### src/rtl/ws2812_rx.sv
// WS2812 single-wire receiver: measures high/low pulse widths on a synchronised line,
// assembles GRB pixels MSB-first and flags frame latches and protocol errors.
module ws2812_rx #(
    parameter int CLK_FREQ   = 50_000_000,
    parameter int MIN_HIGH   = 5,
    parameter int BIT_THRESH = 30,
    parameter int MAX_HIGH   = 60,
    parameter int RESET_CYC  = 2500
) (
    input  logic       sys_clk,
    input  logic       sys_rst,
    input  logic       din,
    output logic [7:0] data_g,
    output logic [7:0] data_r,
    output logic [7:0] data_b,
    output logic       pixel_valid,
    output logic [7:0] pixel_index,
    output logic       frame_done,
    output logic       err
);

    localparam logic [7:0]  MIN_H   = 8'(MIN_HIGH);
    localparam logic [7:0]  BIT_T   = 8'(BIT_THRESH);
    localparam logic [7:0]  MAX_H_M = 8'(MAX_HIGH - 1);
    localparam logic [11:0] RST_C_M = 12'(RESET_CYC - 1);

    typedef enum logic [1:0] {IDLE, HIGH, LOW, ERROR} state_t;

    state_t      state_q, state_d;
    logic        sync1_q, din_s_q, din_q;
    logic [7:0]  hcnt_q, hcnt_d;
    logic [11:0] lcnt_q, lcnt_d;
    logic [4:0]  bcnt_q, bcnt_d;
    logic [7:0]  pcnt_q, pcnt_d;
    logic        pix_seen_q, pix_seen_d;
    logic [23:0] shift_q, shift_d;
    logic [7:0]  data_g_q, data_g_d, data_r_q, data_r_d, data_b_q, data_b_d;
    logic [7:0]  pixel_index_q, pixel_index_d;
    logic        pixel_valid_q, pixel_valid_d;
    logic        frame_done_q, frame_done_d;
    logic        err_q, err_d;
    logic        rise, fall;
    logic [23:0] shift_next;

    assign rise       = din_s_q & ~din_q;
    assign fall       = ~din_s_q & din_q;
    assign shift_next = {shift_q[22:0], (hcnt_q >= BIT_T)};

    always_comb begin
        state_d       = state_q;
        hcnt_d        = hcnt_q;
        lcnt_d        = lcnt_q;
        bcnt_d        = bcnt_q;
        pcnt_d        = pcnt_q;
        pix_seen_d    = pix_seen_q;
        shift_d       = shift_q;
        data_g_d      = data_g_q;
        data_r_d      = data_r_q;
        data_b_d      = data_b_q;
        pixel_index_d = pixel_index_q;
        pixel_valid_d = 1'b0;
        frame_done_d  = 1'b0;
        err_d         = 1'b0;
        case (state_q)
            IDLE: begin
                bcnt_d     = '0;
                pcnt_d     = '0;
                pix_seen_d = 1'b0;
                shift_d    = '0;
                if (rise) begin
                    state_d = HIGH;
                    hcnt_d  = 8'd1;
                end
            end
            HIGH: begin
                // The falling edge wins over the stuck-high threshold on the same cycle.
                if (fall) begin
                    lcnt_d = 12'd1;
                    if (hcnt_q < MIN_H) begin
                        state_d = ERROR;
                        err_d   = 1'b1;
                    end else begin
                        state_d = LOW;
                        shift_d = shift_next;
                        if (bcnt_q == 5'd23) begin
                            data_g_d      = shift_next[23:16];
                            data_r_d      = shift_next[15:8];
                            data_b_d      = shift_next[7:0];
                            pixel_index_d = pcnt_q;
                            pixel_valid_d = 1'b1;
                            bcnt_d        = '0;
                            pcnt_d        = pcnt_q + 8'd1;
                            pix_seen_d    = 1'b1;
                        end else begin
                            bcnt_d = bcnt_q + 5'd1;
                        end
                    end
                end else if (hcnt_q >= MAX_H_M) begin
                    state_d = ERROR;
                    err_d   = 1'b1;
                    lcnt_d  = '0;
                end else if (hcnt_q != 8'hFF) begin
                    hcnt_d = hcnt_q + 8'd1;
                end
            end
            LOW: begin
                if (rise) begin
                    state_d = HIGH;
                    hcnt_d  = 8'd1;
                end else if (lcnt_q >= RST_C_M) begin
                    // Latch: a partial pixel is an error and is dropped.
                    state_d = IDLE;
                    if (bcnt_q != 5'd0) err_d = 1'b1;
                    else                frame_done_d = pix_seen_q;
                end else if (lcnt_q != 12'hFFF) begin
                    lcnt_d = lcnt_q + 12'd1;
                end
            end
            ERROR: begin
                if (din_s_q) begin
                    lcnt_d = '0;
                end else if (lcnt_q >= RST_C_M) begin
                    state_d = IDLE;
                end else if (lcnt_q != 12'hFFF) begin
                    lcnt_d = lcnt_q + 12'd1;
                end
            end
            default: state_d = IDLE;
        endcase
    end

    always_ff @(posedge sys_clk or posedge sys_rst) begin
        if (sys_rst) begin
            sync1_q       <= 1'b0;
            din_s_q       <= 1'b0;
            din_q         <= 1'b0;
            state_q       <= IDLE;
            hcnt_q        <= '0;
            lcnt_q        <= '0;
            bcnt_q        <= '0;
            pcnt_q        <= '0;
            pix_seen_q    <= 1'b0;
            shift_q       <= '0;
            data_g_q      <= '0;
            data_r_q      <= '0;
            data_b_q      <= '0;
            pixel_index_q <= '0;
            pixel_valid_q <= 1'b0;
            frame_done_q  <= 1'b0;
            err_q         <= 1'b0;
        end else begin
            sync1_q       <= din;
            din_s_q       <= sync1_q;
            din_q         <= din_s_q;
            state_q       <= state_d;
            hcnt_q        <= hcnt_d;
            lcnt_q        <= lcnt_d;
            bcnt_q        <= bcnt_d;
            pcnt_q        <= pcnt_d;
            pix_seen_q    <= pix_seen_d;
            shift_q       <= shift_d;
            data_g_q      <= data_g_d;
            data_r_q      <= data_r_d;
            data_b_q      <= data_b_d;
            pixel_index_q <= pixel_index_d;
            pixel_valid_q <= pixel_valid_d;
            frame_done_q  <= frame_done_d;
            err_q         <= err_d;
        end
    end

    assign data_g      = data_g_q;
    assign data_r      = data_r_q;
    assign data_b      = data_b_q;
    assign pixel_index = pixel_index_q;
    assign pixel_valid = pixel_valid_q;
    assign frame_done  = frame_done_q;
    assign err         = err_q;

endmodule

### config.mk
export PLATFORM = asap7
export DESIGN_NAME = ws2812_rx
export DESIGN_NICKNAME = d
export VERILOG_FILES = /design/src/rtl/ws2812_rx.sv
export SDC_FILE = /design/constraint.sdc
export NUM_CORES = 1
export LEC_CHECK = 0
export BUFFER_PORTS_ARGS = -buffer_cell BUFx2_ASAP7_75t_R
export CAP_MARGIN = 20
export CORE_ASPECT_RATIO = 0.8
export CORE_MARGIN = 2.5
export CORE_UTILIZATION = 30
export CORNER = TC
export CTS_CLUSTER_SIZE = 24
export DETAILED_ROUTE_END_ITERATION = 10
export PLACE_DENSITY = 0.56
export SLEW_MARGIN = 20
export SYNTH_ARGS = -nofsm -noshare
export SYNTH_HDL_FRONTEND = slang
export SYNTH_SLANG_ARGS = --single-unit
### constraint.sdc
# times in ps, capacitances in fF
create_clock -name sys_clk -period 280 [get_ports sys_clk]
set_input_delay 28 -clock sys_clk [delete_from_list [all_inputs] [get_ports sys_clk]]
set_output_delay 28 -clock sys_clk [all_outputs]
set_load 3 [all_outputs]
# After elaboration in Yosys (flattened, before gate mapping)
# Cells that the tools add are included.
# op_classes
bitwise	5
n_mux	50
add_sub_neg	4
reduce_logical	12
n_eq_ne	17
n_lt_le_gt_ge	4
# ops
cell	n
12-bit two-way mux	6
8-bit two-way mux	7
23-bit two-way mux	2
23-bit case mux with 2 select lines	1
12-bit case mux with 3 select lines	1
8-bit case mux with 2 select lines	2
1-bit two-way mux	18
2-bit != test, second input constant	9
8-bit by 1-bit adder with 8-bit output, second input constant	2
5-bit two-way mux	3
12-bit by 1-bit adder with 12-bit output, second input constant	1
12-bit greater-or-equal comparator, second input constant	1
2-bit two-way mux	6
12-bit != test, second input constant	1
5-bit case mux with 2 select lines	1
3-bit AND reduction	3
8-bit by 5-bit greater-or-equal comparator with 1-bit output, second input constant	1
8-bit by 6-bit greater-or-equal comparator with 1-bit output, second input constant	1
8-bit by 3-bit less-than comparator with 1-bit output, second input constant	1
8-bit != test, second input constant	1
2-bit case mux with 4 select lines	1
4-bit AND reduction	2
5-bit by 1-bit adder with 5-bit output, second input constant	1
5-bit equality test, second input constant	1
13 further kinds	19
# word_totals
word_cells	109
inputBits	3
register_bits	97
output_inout_bits	35

# Depth between registers and ports, before layout
# Gate-level depths: netlist (run 1).
# depth
word_depth	5
ltp_mapped	9
mapped_depth_nobuf	6

# Least setup slack after synthesis (run 1)
# No wires, ideal clock.
# synth_timing
path_type	register to register
start	reg hcnt_q[5]
end	reg data_b_q[2], in the netlist data_b[2]
synth_period_minus_slack_ps	291.4
path_stages_with_launch	9
setup_time_ps	18.9
required_ps	261.1
t_arrival_ps	272.5
n_path_buf	2
slack_ps	-11.4
path_cell_list	DFFASRHQNx1 > AND5x2 > AO211x2 > OR3x1 > BUFx6f > INVx5 > BUFx4f > NAND2x1 > OA21x2
# synth_via
elab_chain_len	3
# synth_rtl
element	line_no	source
from (decl)	31	logic [7:0] hcnt_q, hcnt_d;
from (signal assigned)	156	hcnt_q <= hcnt_d;
8-bit by 3-bit less-than comparator with 1-bit output	79	if (hcnt_q < MIN_H) begin
1-bit NOT (no line)	n/a	
4-bit AND reduction (no line)	n/a	
to (signal assigned)	164	data_b_q <= data_b_d;
to (decl)	37	logic [7:0] data_g_q, data_g_d, data_r_q, data_r_d, data_b_q, data_b_d;
# Every way passes these cells.
# A chain may end at the register's enable or synchronous reset.

# Worst setup path after layout (run 1)
# layout_timing
start	reg hcnt_q[0]
end	reg data_b_q[2], in the netlist data_b[2]
# The elaborated chain is that of the path after synthesis.

==> flow_metrics.env, run 1 <==
export IMPL_final_max_slew_viol_count=0
export IMPL_critPathLaunchType="flop"
export IMPL_n_fill_cell=1084
export IMPL_die_height_um=18.65
export IMPL_routed_wl_um=1311
export IMPL_maxSlewHeadroom=0.6375
export IMPL_critical_path_cell_chain="AO21x1 > AO211x2 > OR3x2 > INVx6 > BUFx12f > OA21x2"
export IMPL_hpwlAfterDp_um=958.6
export IMPL_initial_core_util=0.3103
export IMPL_synth_seq_cells=97
export IMPL_io_pins=38
export IMPL_avgSynthCellArea_sq_um=0.1617
export IMPL_viasPerCell=6.406
export IMPL_drive_gt1_frac=0.3494
export IMPL_area_growth_pct=22.69
export IMPL_wl_m2_um=573
export IMPL_r2r_start="hcnt_q[0]$_DFFE_PP0P_"
export IMPL_timing_final_crit_share=1.003
export IMPL_grt_overflow_total=0
export IMPL_yosys_area_top_type="DFFASRHQNx1"
export IMPL_synth_cells=432
export IMPL_seq_area_sq_um=36.77
export IMPL_tritoncts="built"
export IMPL_antenna_left=0
export IMPL_cpPeakStageDelay_ps=77
export IMPL_synthTopCellsByArea="DFFASRHQNx1 (53%), OA21x2 (6.3%), NAND2x1 (5.3%)"
export IMPL_cts_root_buf="BUFx4"
export IMPL_cp_top_family="compound AO/OA/AOI/OAI gates"
export IMPL_r2r_slack_ps=-1
export IMPL_path_class="flop to flop"
export IMPL_grtUsageTotal=0.03859
export IMPL_multi_input_area_sq_um=27.37
export IMPL_place_area_sq_um=81.95
export IMPL_die_area_sq_um=411.3
export IMPL_async_flop_share=1.000
export IMPL_wl_m4_um=70
export IMPL_wire_per_inst_um=1.816
export IMPL_min_period_ps=281.0
export IMPL_status="complete, but fails checks"
export IMPL_clkLatencyLatePin_ps=67
export IMPL_rsz0062_at_grt="yes"
export IMPL_drv_cap=0
export IMPL_crit_required_ps=329
export IMPL_fin_area_sq_um=85.69
export IMPL_synth_cell_types=42
export IMPL_r2r_end="data_b[2]$_DFFE_PP0P_"
export IMPL_worst_path_max_delay_cell="DFFASRHQNx1"
export IMPL_die_w_um=22.06
export IMPL_netlist_area_sq_um=69.84
export IMPL_yosysMostFrequentCell="DFFASRHQNx1"
export IMPL_synth_common_cells="DFFASRHQNx1 (97), INVx1 (62), OA21x2 (43)"
export IMPL_numCtsBuffers=9
export IMPL_routed_via_count=4625
export IMPL_tightest_slew_ps=116.0
export IMPL_hold_violations=0
export IMPL_max_vdd_ir_drop_uv=2674
export IMPL_path_buf_inv=2
export IMPL_fin_ws_ps=-0.9689
export IMPL_drtIter0Drc=57
export IMPL_synth_seq_area_share=0.5265
export IMPL_skew_ps=5.451
export IMPL_yosys_area_top_type_share=0.5265
export IMPL_utilization=0.3808
export IMPL_clk_pin_slew_ps=32
export IMPL_cts_sinks=97
export IMPL_antenna_cells=0
export IMPL_route_detailed_drc=0
export IMPL_holdWs_ps=5.505
export IMPL_failed_checks="negative setup slack"
export IMPL_end_kind="flop"
export IMPL_synth_warnings=1
export IMPL_grt_pass1_wl_um=2088
export IMPL_nets=622
export IMPL_r2r_cells=6
export IMPL_coreArea_sq_um=225.0
export IMPL_cp_arrival_ps=330
export IMPL_crit_fanout=16
export IMPL_setup_viol=11
export IMPL_route_m3_wl_um=650
export IMPL_drt_pass1_iter_count=4
export IMPL_power_density_nw_per_um2=8237
export IMPL_pre_cts_slack_ps=-4.547
export IMPL_htree_levels=3
export IMPL_synthFlopType="DFFASRHQNx1"
export IMPL_place_gp_congestion=0.5443
export IMPL_rows=49
export IMPL_grt_max_degree=37
export IMPL_hp_class="input pin to asynchronous set/reset pin"
export IMPL_power_mw=0.7058
export IMPL_port_buffers=37
export IMPL_grt_pass1_vias=4161
export IMPL_fmax_mhz=3559
export IMPL_p_leak_nw=71.01
export IMPL_clk_path_buf_depth=2
==> registers in the layout (all words and copies together) (netlist names), 8 cells and up <==
| signal | flops |
|---|---|
| data_b | 8 |
| data_g | 8 |
| hcnt_q | 8 |
| pcnt_q | 8 |
| pixel_index | 8 |
| lcnt_q | 12 |
| data_r | 8 |
| shift_q | 23 |
==> where the power goes <==
group          internal, mW  switching [mW]  total, mW
clock                0.0758           0.150      0.226
combinational        0.0933           0.106      0.199
sequential            0.262          0.0185      0.280
==> layout make-up <==
class	count	share of cell area
multi-input combinational	245	0.3194
clock buffer	10	0.01157
timing repair buffer	104	0.1120
sequential	97	0.4291
tie	97	0.04952
clock inverter	6	0.009869
tap	98	0.03335
inverter	64	0.03420
timing repair inverter	1	0.001021
==> logic make-up after synthesis <==
| group | count (synthesis) | share of synthesized area |
|---|---|---|
| AOI/OAI and AO/OA | 123 | 0.2213 |
| and+or+nand+nor | 120 | 0.1645 |
| DFF | 97 | 0.5265 |
| buffers and inverters | 90 | 0.08476 |
| xor gates and xnor gates | 1 | 0.002296 |
| other | 1 | 0.0006263 |
==> per-stage QoR <==
stage                     setup TNS [ps]  cells
after CTS                              0    715
after detailed placement          -7.890    690
final                             -5.140    722
after global placement            -1.686    690
after global routing              -234.9    722
after floorplan                   -290.5    528
==> routing by layer <==
layer,track usage,vias to the layer above,part of all wire
M7,0,-,0
M3,0.07754,171,0.50
M4,0.01390,31,0.053
M6,0,0,0
M1,-,1747,-
M2,0.09053,2676,0.44
M5,0.005091,0,0.012
==> worst max path at each step <==
stage	endpoint	cells after the start	from	slack, ps
after global routing	data_b[3]$_DFFE_PP0P_	6	hcnt_q[0]$_DFFE_PP0P_	-9
after global placement	hcnt_q[4]$_DFFE_PP0P_	8	hcnt_q[4]$_DFFE_PP0P_	-2
final	data_b[2]$_DFFE_PP0P_	6	hcnt_q[0]$_DFFE_PP0P_	-1
after detailed placement	hcnt_q[4]$_DFFE_PP0P_	8	hcnt_q[4]$_DFFE_PP0P_	-5
after floorplan	data_b[1]$_DFFE_PP0P_	8	hcnt_q[5]$_DFFE_PP0P_	-10
after CTS	data_b[2]$_DFFE_PP0P_	6	hcnt_q[2]$_DFFE_PP0P_	0.5
==> tightest hold or removal path: cells and delay by family <==
| kind | cells | cell delay (ps) |
|---|---|---|
| buffers and inverters | 4 | 82 |
==> what timing repair did <==
action,in CTS,in global routing
gates cloned,0,2
setup buffers,4,5
hold buffers,5,0
pin swaps,2,19
gates resized for setup,2,9
endpoints found under the hold margin,29,0
setup endpoints to repair,42,47
==> layout by cell type, fill, tap and decap left out, types with 9 or more instances in the layout <==
master / n
BUFx2: 43
NOR2x1: 11
AND3x1: 12
AND2x2: 12
AO21x1: 14
INVx1: 60
BUFx3: 50
NAND2x1: 40
OA21x2: 43
BUFx4: 9
DFFASRHQNx1: 97
TIEHIx1: 97
OR3x1: 12
OAI22x1: 23
Note: power is estimated with default switching activity, not from simulation.
==> run 2, diff against run 1 <==
--- a/config.mk
+++ b/config.mk
@@ -14,6 +14,7 @@
 export CTS_CLUSTER_SIZE = 24
 export DETAILED_ROUTE_END_ITERATION = 10
 export PLACE_DENSITY = 0.56
+export RECOVER_POWER = 50
 export SLEW_MARGIN = 20
 export SYNTH_ARGS = -nofsm -noshare
 export SYNTH_HDL_FRONTEND = slang
==> run 2 against run 1 <==
Effect of this change:
- the flow still finishes with violations (negative setup slack)
- worst setup slack about the same
- worst hold slack gained 2.9 ps
- wire length hardly changed
- clock skew barely moved
- final cell count is the same
- critical path type unchanged
- largest power group unchanged
==> flow_metrics.env, run 2 (synthesis results as in run 1) <==
export IMPL_status="complete, but fails checks"
export IMPL_failed_checks="negative setup slack"
export IMPL_regMostFlops="shift_q"
export IMPL_tightest_slew_ps=280.7
export IMPL_drt_pass1_iter_count=4
export IMPL_worstSetupEndpoint="pixel_index[2]$_DFFE_PP0P_"
export IMPL_place_inst=690
export IMPL_hold_path_startpoint="din"
export IMPL_route_detailed_drc=0
export IMPL_critPathLaunchType="flop"
export IMPL_pre_cts_slack_ps=-4.547
export IMPL_rsz0062_at_grt="yes"
export IMPL_crit_fanout=14
export IMPL_die_height_um=18.65
export IMPL_power_mw=0.7047
export IMPL_timing_final_crit_share=1.004
export IMPL_numCtsBuffers=9
export IMPL_top_regs="shift_q x23, lcnt_q x12"
export IMPL_p_leak_nw=70.69
export IMPL_wl_m2_um=572
export IMPL_rows=49
export IMPL_path_class="flop to flop"
export IMPL_hp_class="input pin to flop"
export IMPL_comb_power_share=0.281
export IMPL_cp_num_cells=6
export IMPL_antenna_cells=0
export IMPL_p_sw_mw=0.2742
export IMPL_antenna_left=0
export IMPL_io_pins=38
export IMPL_cp_arrival_ps=333
export IMPL_cp_top_family="compound AO/OA/AOI/OAI gates"
export IMPL_fmax_mhz=3559
export IMPL_final_cell_mix="DFFASRHQNx1 (97), TIEHIx1 (97), INVx1 (61)"
export IMPL_finalNonFillerCells=722
export IMPL_wl_m4_um=68
export IMPL_hpwlAfterDp_um=958.6
export IMPL_largest_register_ff_count=23
export IMPL_multi_input_area_sq_um=27.37
export IMPL_cts_root_buf="BUFx4"
export IMPL_place_gp_congestion=0.5443
export IMPL_n_fill_cell=1088
export IMPL_drv_cap=0
export IMPL_power_density_nw_per_um2=8241
export IMPL_grt_max_degree=37
export IMPL_coreArea_sq_um=225.0
export IMPL_min_period_ps=281.0
export IMPL_r2r_slack_ps=-1
export IMPL_p_int_mw=0.4304
export IMPL_fin_ws_ps=-1.009
export IMPL_clk_path_buf_depth=2
export IMPL_p_clk_frac=0.321
export IMPL_skew_ps=5.451
export IMPL_nets=622
export IMPL_clk_pin_slew_ps=31
export IMPL_port_buffers=37
export IMPL_die_area_sq_um=411.3
export IMPL_drive_gt1_frac=0.3478
export IMPL_end_kind="flop"
export IMPL_viasPerCell=6.414
export IMPL_cpPeakStageDelay_ps=77
export IMPL_grt_overflow_total=0
export IMPL_r2r_cells=6
export IMPL_htree_levels=3
export IMPL_critical_path_cell_chain="AO21x1 > AO211x2 > OR3x2 > INVx6 > BUFx6f > OA21x2"
export IMPL_die_w_um=22.06
export IMPL_final_max_slew_viol_count=0
export IMPL_wire_per_inst_um=1.817
export IMPL_r2r_start="hcnt_q[0]$_DFFE_PP0P_"
export IMPL_setup_viol=11
export IMPL_grt_pass1_wl_um=2088
export IMPL_max_vdd_ir_drop_uv=2674
export IMPL_clkLatencyLatePin_ps=67
export IMPL_grt_pass1_vias=4161
export IMPL_worst_path_max_delay_cell="DFFASRHQNx1"
export IMPL_routed_via_count=4631
export IMPL_tritoncts="built"
export IMPL_r2r_end="pixel_index[2]$_DFFE_PP0P_"
export IMPL_cts_sinks=97
export IMPL_swShare=0.3891
export IMPL_maxSlewHeadroom=0.1229
export IMPL_drtIter0Drc=68
export IMPL_initial_core_util=0.3103
export IMPL_crit_path_start="hcnt_q[0]$_DFFE_PP0P_"
export IMPL_seq_area_sq_um=36.77
export IMPL_utilization=0.3800
export IMPL_hold_violations=0
export IMPL_path_buf_inv=2
export IMPL_route_m3_wl_um=654
export IMPL_routed_wl_um=1312
export IMPL_crit_required_ps=332
export IMPL_grtUsageTotal=0.03859
export IMPL_area_growth_pct=22.44
export IMPL_seqPwrFrac=0.398
## run 2: routing by layer
layer | up-vias | GRT usage | part of all wire
M1 | 1747 | - | -
M5 | 0 | 0.005091 | 0.012
M6 | 0 | 0 | 0
M3 | 171 | 0.07754 | 0.50
M7 | - | 0 | 0
M4 | 31 | 0.01390 | 0.052
M2 | 2682 | 0.09053 | 0.44
## run 2: power by group through the flow
stage               Clock, mW  Combinational, mW  Sequential (mW)
detailed placement          0              0.185            0.290
global route            0.245              0.208            0.283
finish                  0.226              0.198            0.281
global placement            0              0.182            0.290
CTS                     0.233              0.188            0.282
floorplan                   0              0.136            0.293
## run 2: worst min-delay path by stage
| stage | endpoint | slack, ps | cells past startpoint |
|---|---|---|---|
| after detailed placement | sync1_q$_DFF_PP0_ | 34 | 1 |
| after global routing | sync1_q$_DFF_PP0_ | 4 | 4 |
| final | sync1_q$_DFF_PP0_ | 8 | 4 |
| after CTS | sync1_q$_DFF_PP0_ | 5 | 4 |
| after global placement | sync1_q$_DFF_PP0_ | 34 | 1 |
| after floorplan | sync1_q$_DFF_PP0_ | 18 | 0 |
## run 2: tightest hold or removal path, stage by stage
cell and delay [ps]:
BUFx2 15, BUFx2 17, BUFx2 17, BUFx2 17
## run 2: repair_timing
item / CTS / global route
setup buffers: 4 / 5
endpoints found under the hold margin: 29 / 0
gates resized for setup: 2 / 9
cloned: 0 / 2
hold buffers: 5 / 0
pin swaps: 2 / 19
setup endpoints to repair: 42 / 47
## run 2: layout make-up
cell class / count / share of cell area
tie cells: 97 / 0.04962
repair inverters: 1 / 0.001023
inverters: 64 / 0.03393
repair buffers: 104 / 0.1105
clock buffers: 10 / 0.01159
multi-input cells: 245 / 0.3200
well taps: 98 / 0.03342
flip-flops and latches: 97 / 0.4300
clock inverters: 6 / 0.009889
## run 2: stage by stage
stage	hold slack (ps)	area (sq um)	setup TNS, ps
after floorplan	17.62	74.21	-290.5
after global placement	33.63	81.95	-1.686
after detailed placement	33.62	81.95	-7.890
after CTS	5.062	84.53	0
after global routing	3.741	85.51	-234.9
final	8.374	85.51	-5.646
==> run 3, diff against run 2 <==
--- a/config.mk
+++ b/config.mk
@@ -5,6 +5,7 @@
 export SDC_FILE = /design/constraint.sdc
 export NUM_CORES = 1
 export LEC_CHECK = 0
+export ABC_AREA = 1
 export BUFFER_PORTS_ARGS = -buffer_cell BUFx2_ASAP7_75t_R
 export CAP_MARGIN = 20
 export CORE_ASPECT_RATIO = 0.8
@@ -13,6 +14,7 @@
 export CORNER = TC
 export CTS_CLUSTER_SIZE = 24
 export DETAILED_ROUTE_END_ITERATION = 10
+export HOLD_SLACK_MARGIN = 6.0
 export PLACE_DENSITY = 0.56
 export RECOVER_POWER = 50
 export SLEW_MARGIN = 20
==> run 3 against run 2 <==
Effect of this change:
- the run now ends clean
- largest power group is now combinational logic
- maximum frequency is 2.9% higher
- die area is 0.91% higher
- critical path depth grew 3
- worst hold slack improved by 14 ps
- highest routed layer unchanged
- first-iteration DRC count rose by 4.4%
- flip-flop and latch count is the same
- area after synthesis is 1.2% higher
==> flow_metrics.env, run 3 <==
export IMPL_synth_warnings=1
export IMPL_antenna_left=0
export IMPL_grt_max_degree=39
export IMPL_utilization=0.3865
export IMPL_numCtsBuffers=9
export IMPL_swShare=0.4345
export IMPL_avgSynthCellArea_sq_um=0.1504
export IMPL_routed_via_count=4626
export IMPL_timing_final_crit_share=0.9755
export IMPL_tritoncts="built"
export IMPL_crit_fanout=8
export IMPL_hold_path_startpoint="din"
export IMPL_synthTopCellsByArea="DFFASRHQNx1 (52%), NOR2x1 (7.4%), AO21x1 (5.3%)"
export IMPL_path_class="flop to flop"
export IMPL_synth_seq_area_share=0.5202
export IMPL_area_growth_pct=26.36
export IMPL_clk_path_buf_depth=2
export IMPL_rsz0062_at_grt="yes"
export IMPL_grtUsageTotal=0.04002
export IMPL_max_vdd_ir_drop_uv=3498
export IMPL_p_leak_nw=71.35
export IMPL_cts_sinks=97
export IMPL_maxSlewHeadroom=0.2493
export IMPL_initial_core_util=0.3059
export IMPL_crit_required_ps=330
export IMPL_comb_power_share=0.433
export IMPL_die_w_um=22.16
export IMPL_netlist_area_sq_um=70.68
export IMPL_clk_pin_slew_ps=31
export IMPL_drv_cap=0
export IMPL_critPathLaunchType="flop"
export IMPL_power_density_nw_per_um2=10500
export IMPL_place_gp_congestion=0.5515
export IMPL_nets=681
export IMPL_grt_pass1_vias=4444
export IMPL_hold_violations=0
export IMPL_regMostFlops="shift_q"
export IMPL_coreArea_sq_um=231.1
export IMPL_antenna_cells=0
export IMPL_die_area_sq_um=415.1
export IMPL_final_cell_mix="DFFASRHQNx1 (97), TIEHIx1 (97), INVx1 (72)"
export IMPL_route_detailed_drc=0
export IMPL_htree_levels=3
export IMPL_largest_register_ff_count=23
export IMPL_r2r_slack_ps=7
export IMPL_hpwlAfterDp_um=969.2
export IMPL_final_max_slew_viol_count=0
export IMPL_synth_common_cells="DFFASRHQNx1 (97), INVx1 (77), NOR2x1 (60)"
export IMPL_synthFlopType="DFFASRHQNx1"
export IMPL_setup_viol=0
export IMPL_skew_ps=5.805
export IMPL_clkLatencyLatePin_ps=68
export IMPL_tightest_slew_ps=240.2
export IMPL_yosys_area_top_type_share=0.5202
export IMPL_status="finished, final reports clean"
export IMPL_cp_arrival_ps=323
export IMPL_die_height_um=18.73
export IMPL_power_mw=0.9377
export IMPL_fin_setup_tns_ps=0
export IMPL_synth_cell_types=29
export IMPL_min_period_ps=273.1
export IMPL_p_int_mw=0.5302
export IMPL_yosysMostFrequentCell="DFFASRHQNx1"
export IMPL_r2r_start="hcnt_q[4]$_DFFE_PP0P_"
export IMPL_synth_cells=470
export IMPL_p_sw_mw=0.4074
export IMPL_end_kind="flop"
export IMPL_drt_pass1_iter_count=3
export IMPL_port_buffers=37
export IMPL_drtIter0Drc=71
export IMPL_crit_path_start="hcnt_q[4]$_DFFE_PP0P_"
export IMPL_cts_root_buf="BUFx4"
export IMPL_grt_overflow_total=0
export IMPL_drive_gt1_frac=0.2796
export IMPL_grt_pass1_wl_um=2187
export IMPL_viasPerCell=5.908
export IMPL_top_regs="shift_q x23, lcnt_q x12"
export IMPL_seqPwrFrac=0.312
export IMPL_yosys_area_top_type="DFFASRHQNx1"
export IMPL_io_pins=38
export IMPL_routed_wl_um=1331
export IMPL_fmax_mhz=3661
export IMPL_hp_class="input pin to flop"
export IMPL_async_flop_share=1.000
export IMPL_rows=50
export IMPL_p_clk_frac=0.255
export IMPL_synth_seq_cells=97
export IMPL_wire_per_inst_um=1.700
[run 3: power by group through the flow]
stage / Clock, mW / Combinational, mW / Sequential (mW)
floorplan: 0 / 0.274 / 0.305
finish: 0.239 / 0.406 / 0.292
CTS: 0.246 / 0.381 / 0.292
global route: 0.258 / 0.429 / 0.294
detailed placement: 0 / 0.366 / 0.301
global placement: 0 / 0.362 / 0.301
[run 3: timing repair]
action / in CTS / in global routing
setup endpoints to repair: 4 / 59
resized for setup: 0 / 13
pin swaps: 2 / 13
hold buffers: 6 / 0
endpoints found under the hold margin: 27 / 0
setup buffers: 3 / 15
gates cloned: 0 / 2
[run 3: worst paths after layout]
| kind | cells after the start | to |
|---|---|---|
| setup / recovery | 9 | lcnt_q[8]$_DFFE_PP0P_ |
| hold / removal | 5 | sync1_q$_DFF_PP0_ |
| setup reg to reg | 9 | lcnt_q[8]$_DFFE_PP0P_ |
| hold reg to reg | 1 | din_s_q$_DFF_PP0_ |
| max in group asynchronous | 5 | hcnt_q[7]$_DFFE_PP0P_ |
| min in group asynchronous | 4 | data_r[4]$_DFFE_PP0P_ |
[run 3: worst max-delay path, cell delays in order (launching register included)]
cell,delay [ps]
DFFASRHQNx1,76
NOR2x2,20
AND2x2,23
AOI21x1,18
AOI21x1,25
BUFx6f,26
AND2x4,21
INVx6,13
OAI21x1,14
AOI21x1,14
[run 3: routing by layer]
| layer | track usage | vias to the layer above | routed length [um] |
|---|---|---|---|
| M1 | - | 1810 | - |
| M7 | 0 | - | 0 |
| M5 | 0.007623 | 0 | 21 |
| M6 | 0 | 0 | 0 |
| M3 | 0.07908 | 150 | 653 |
| M2 | 0.09063 | 2637 | 564 |
| M4 | 0.01716 | 29 | 91 |
[run 3: cells by family (layout without fill, tap and decap cells)]
family          after synthesis  in the layout  synth area share
xor+xnor                     11             11           0.02496
other cells                   1             97         0.0006188
compound gates              116            116            0.1834
flops                        97             97            0.5202
simple gates                147            147            0.1972
buf+inv                      98            215           0.07364
[run 3: area by class of cell]
| type | count | area (sq um) |
|---|---|---|
| Fill cell | 1118 | 141.8 |
| Sequential cell | 97 | 36.77 |
| Multi-Input combinational cell | 274 | 29.07 |
| Timing Repair Buffer | 115 | 10.44 |
| Tie cell | 97 | 4.243 |
| Inverter | 84 | 3.951 |
| Tap cell | 100 | 2.916 |
| Clock buffer | 10 | 1.123 |
| Clock inverter | 6 | 0.8019 |
[run 3: per-stage QoR]
step	hold slack [ps]	std cells	worst slack [ps]	area, sq um
2_1_floorplan	17.62	566	-4.337	75.29
3_3_place_gp	33.57	741	-0.1472	84.68
3_5_place_dp	33.76	741	-2.815	84.68
4_1_cts	6.450	766	-1.017	87.36
5_1_grt	19.22	783	-3.526	89.32
6_report	22.80	783	6.858	89.32
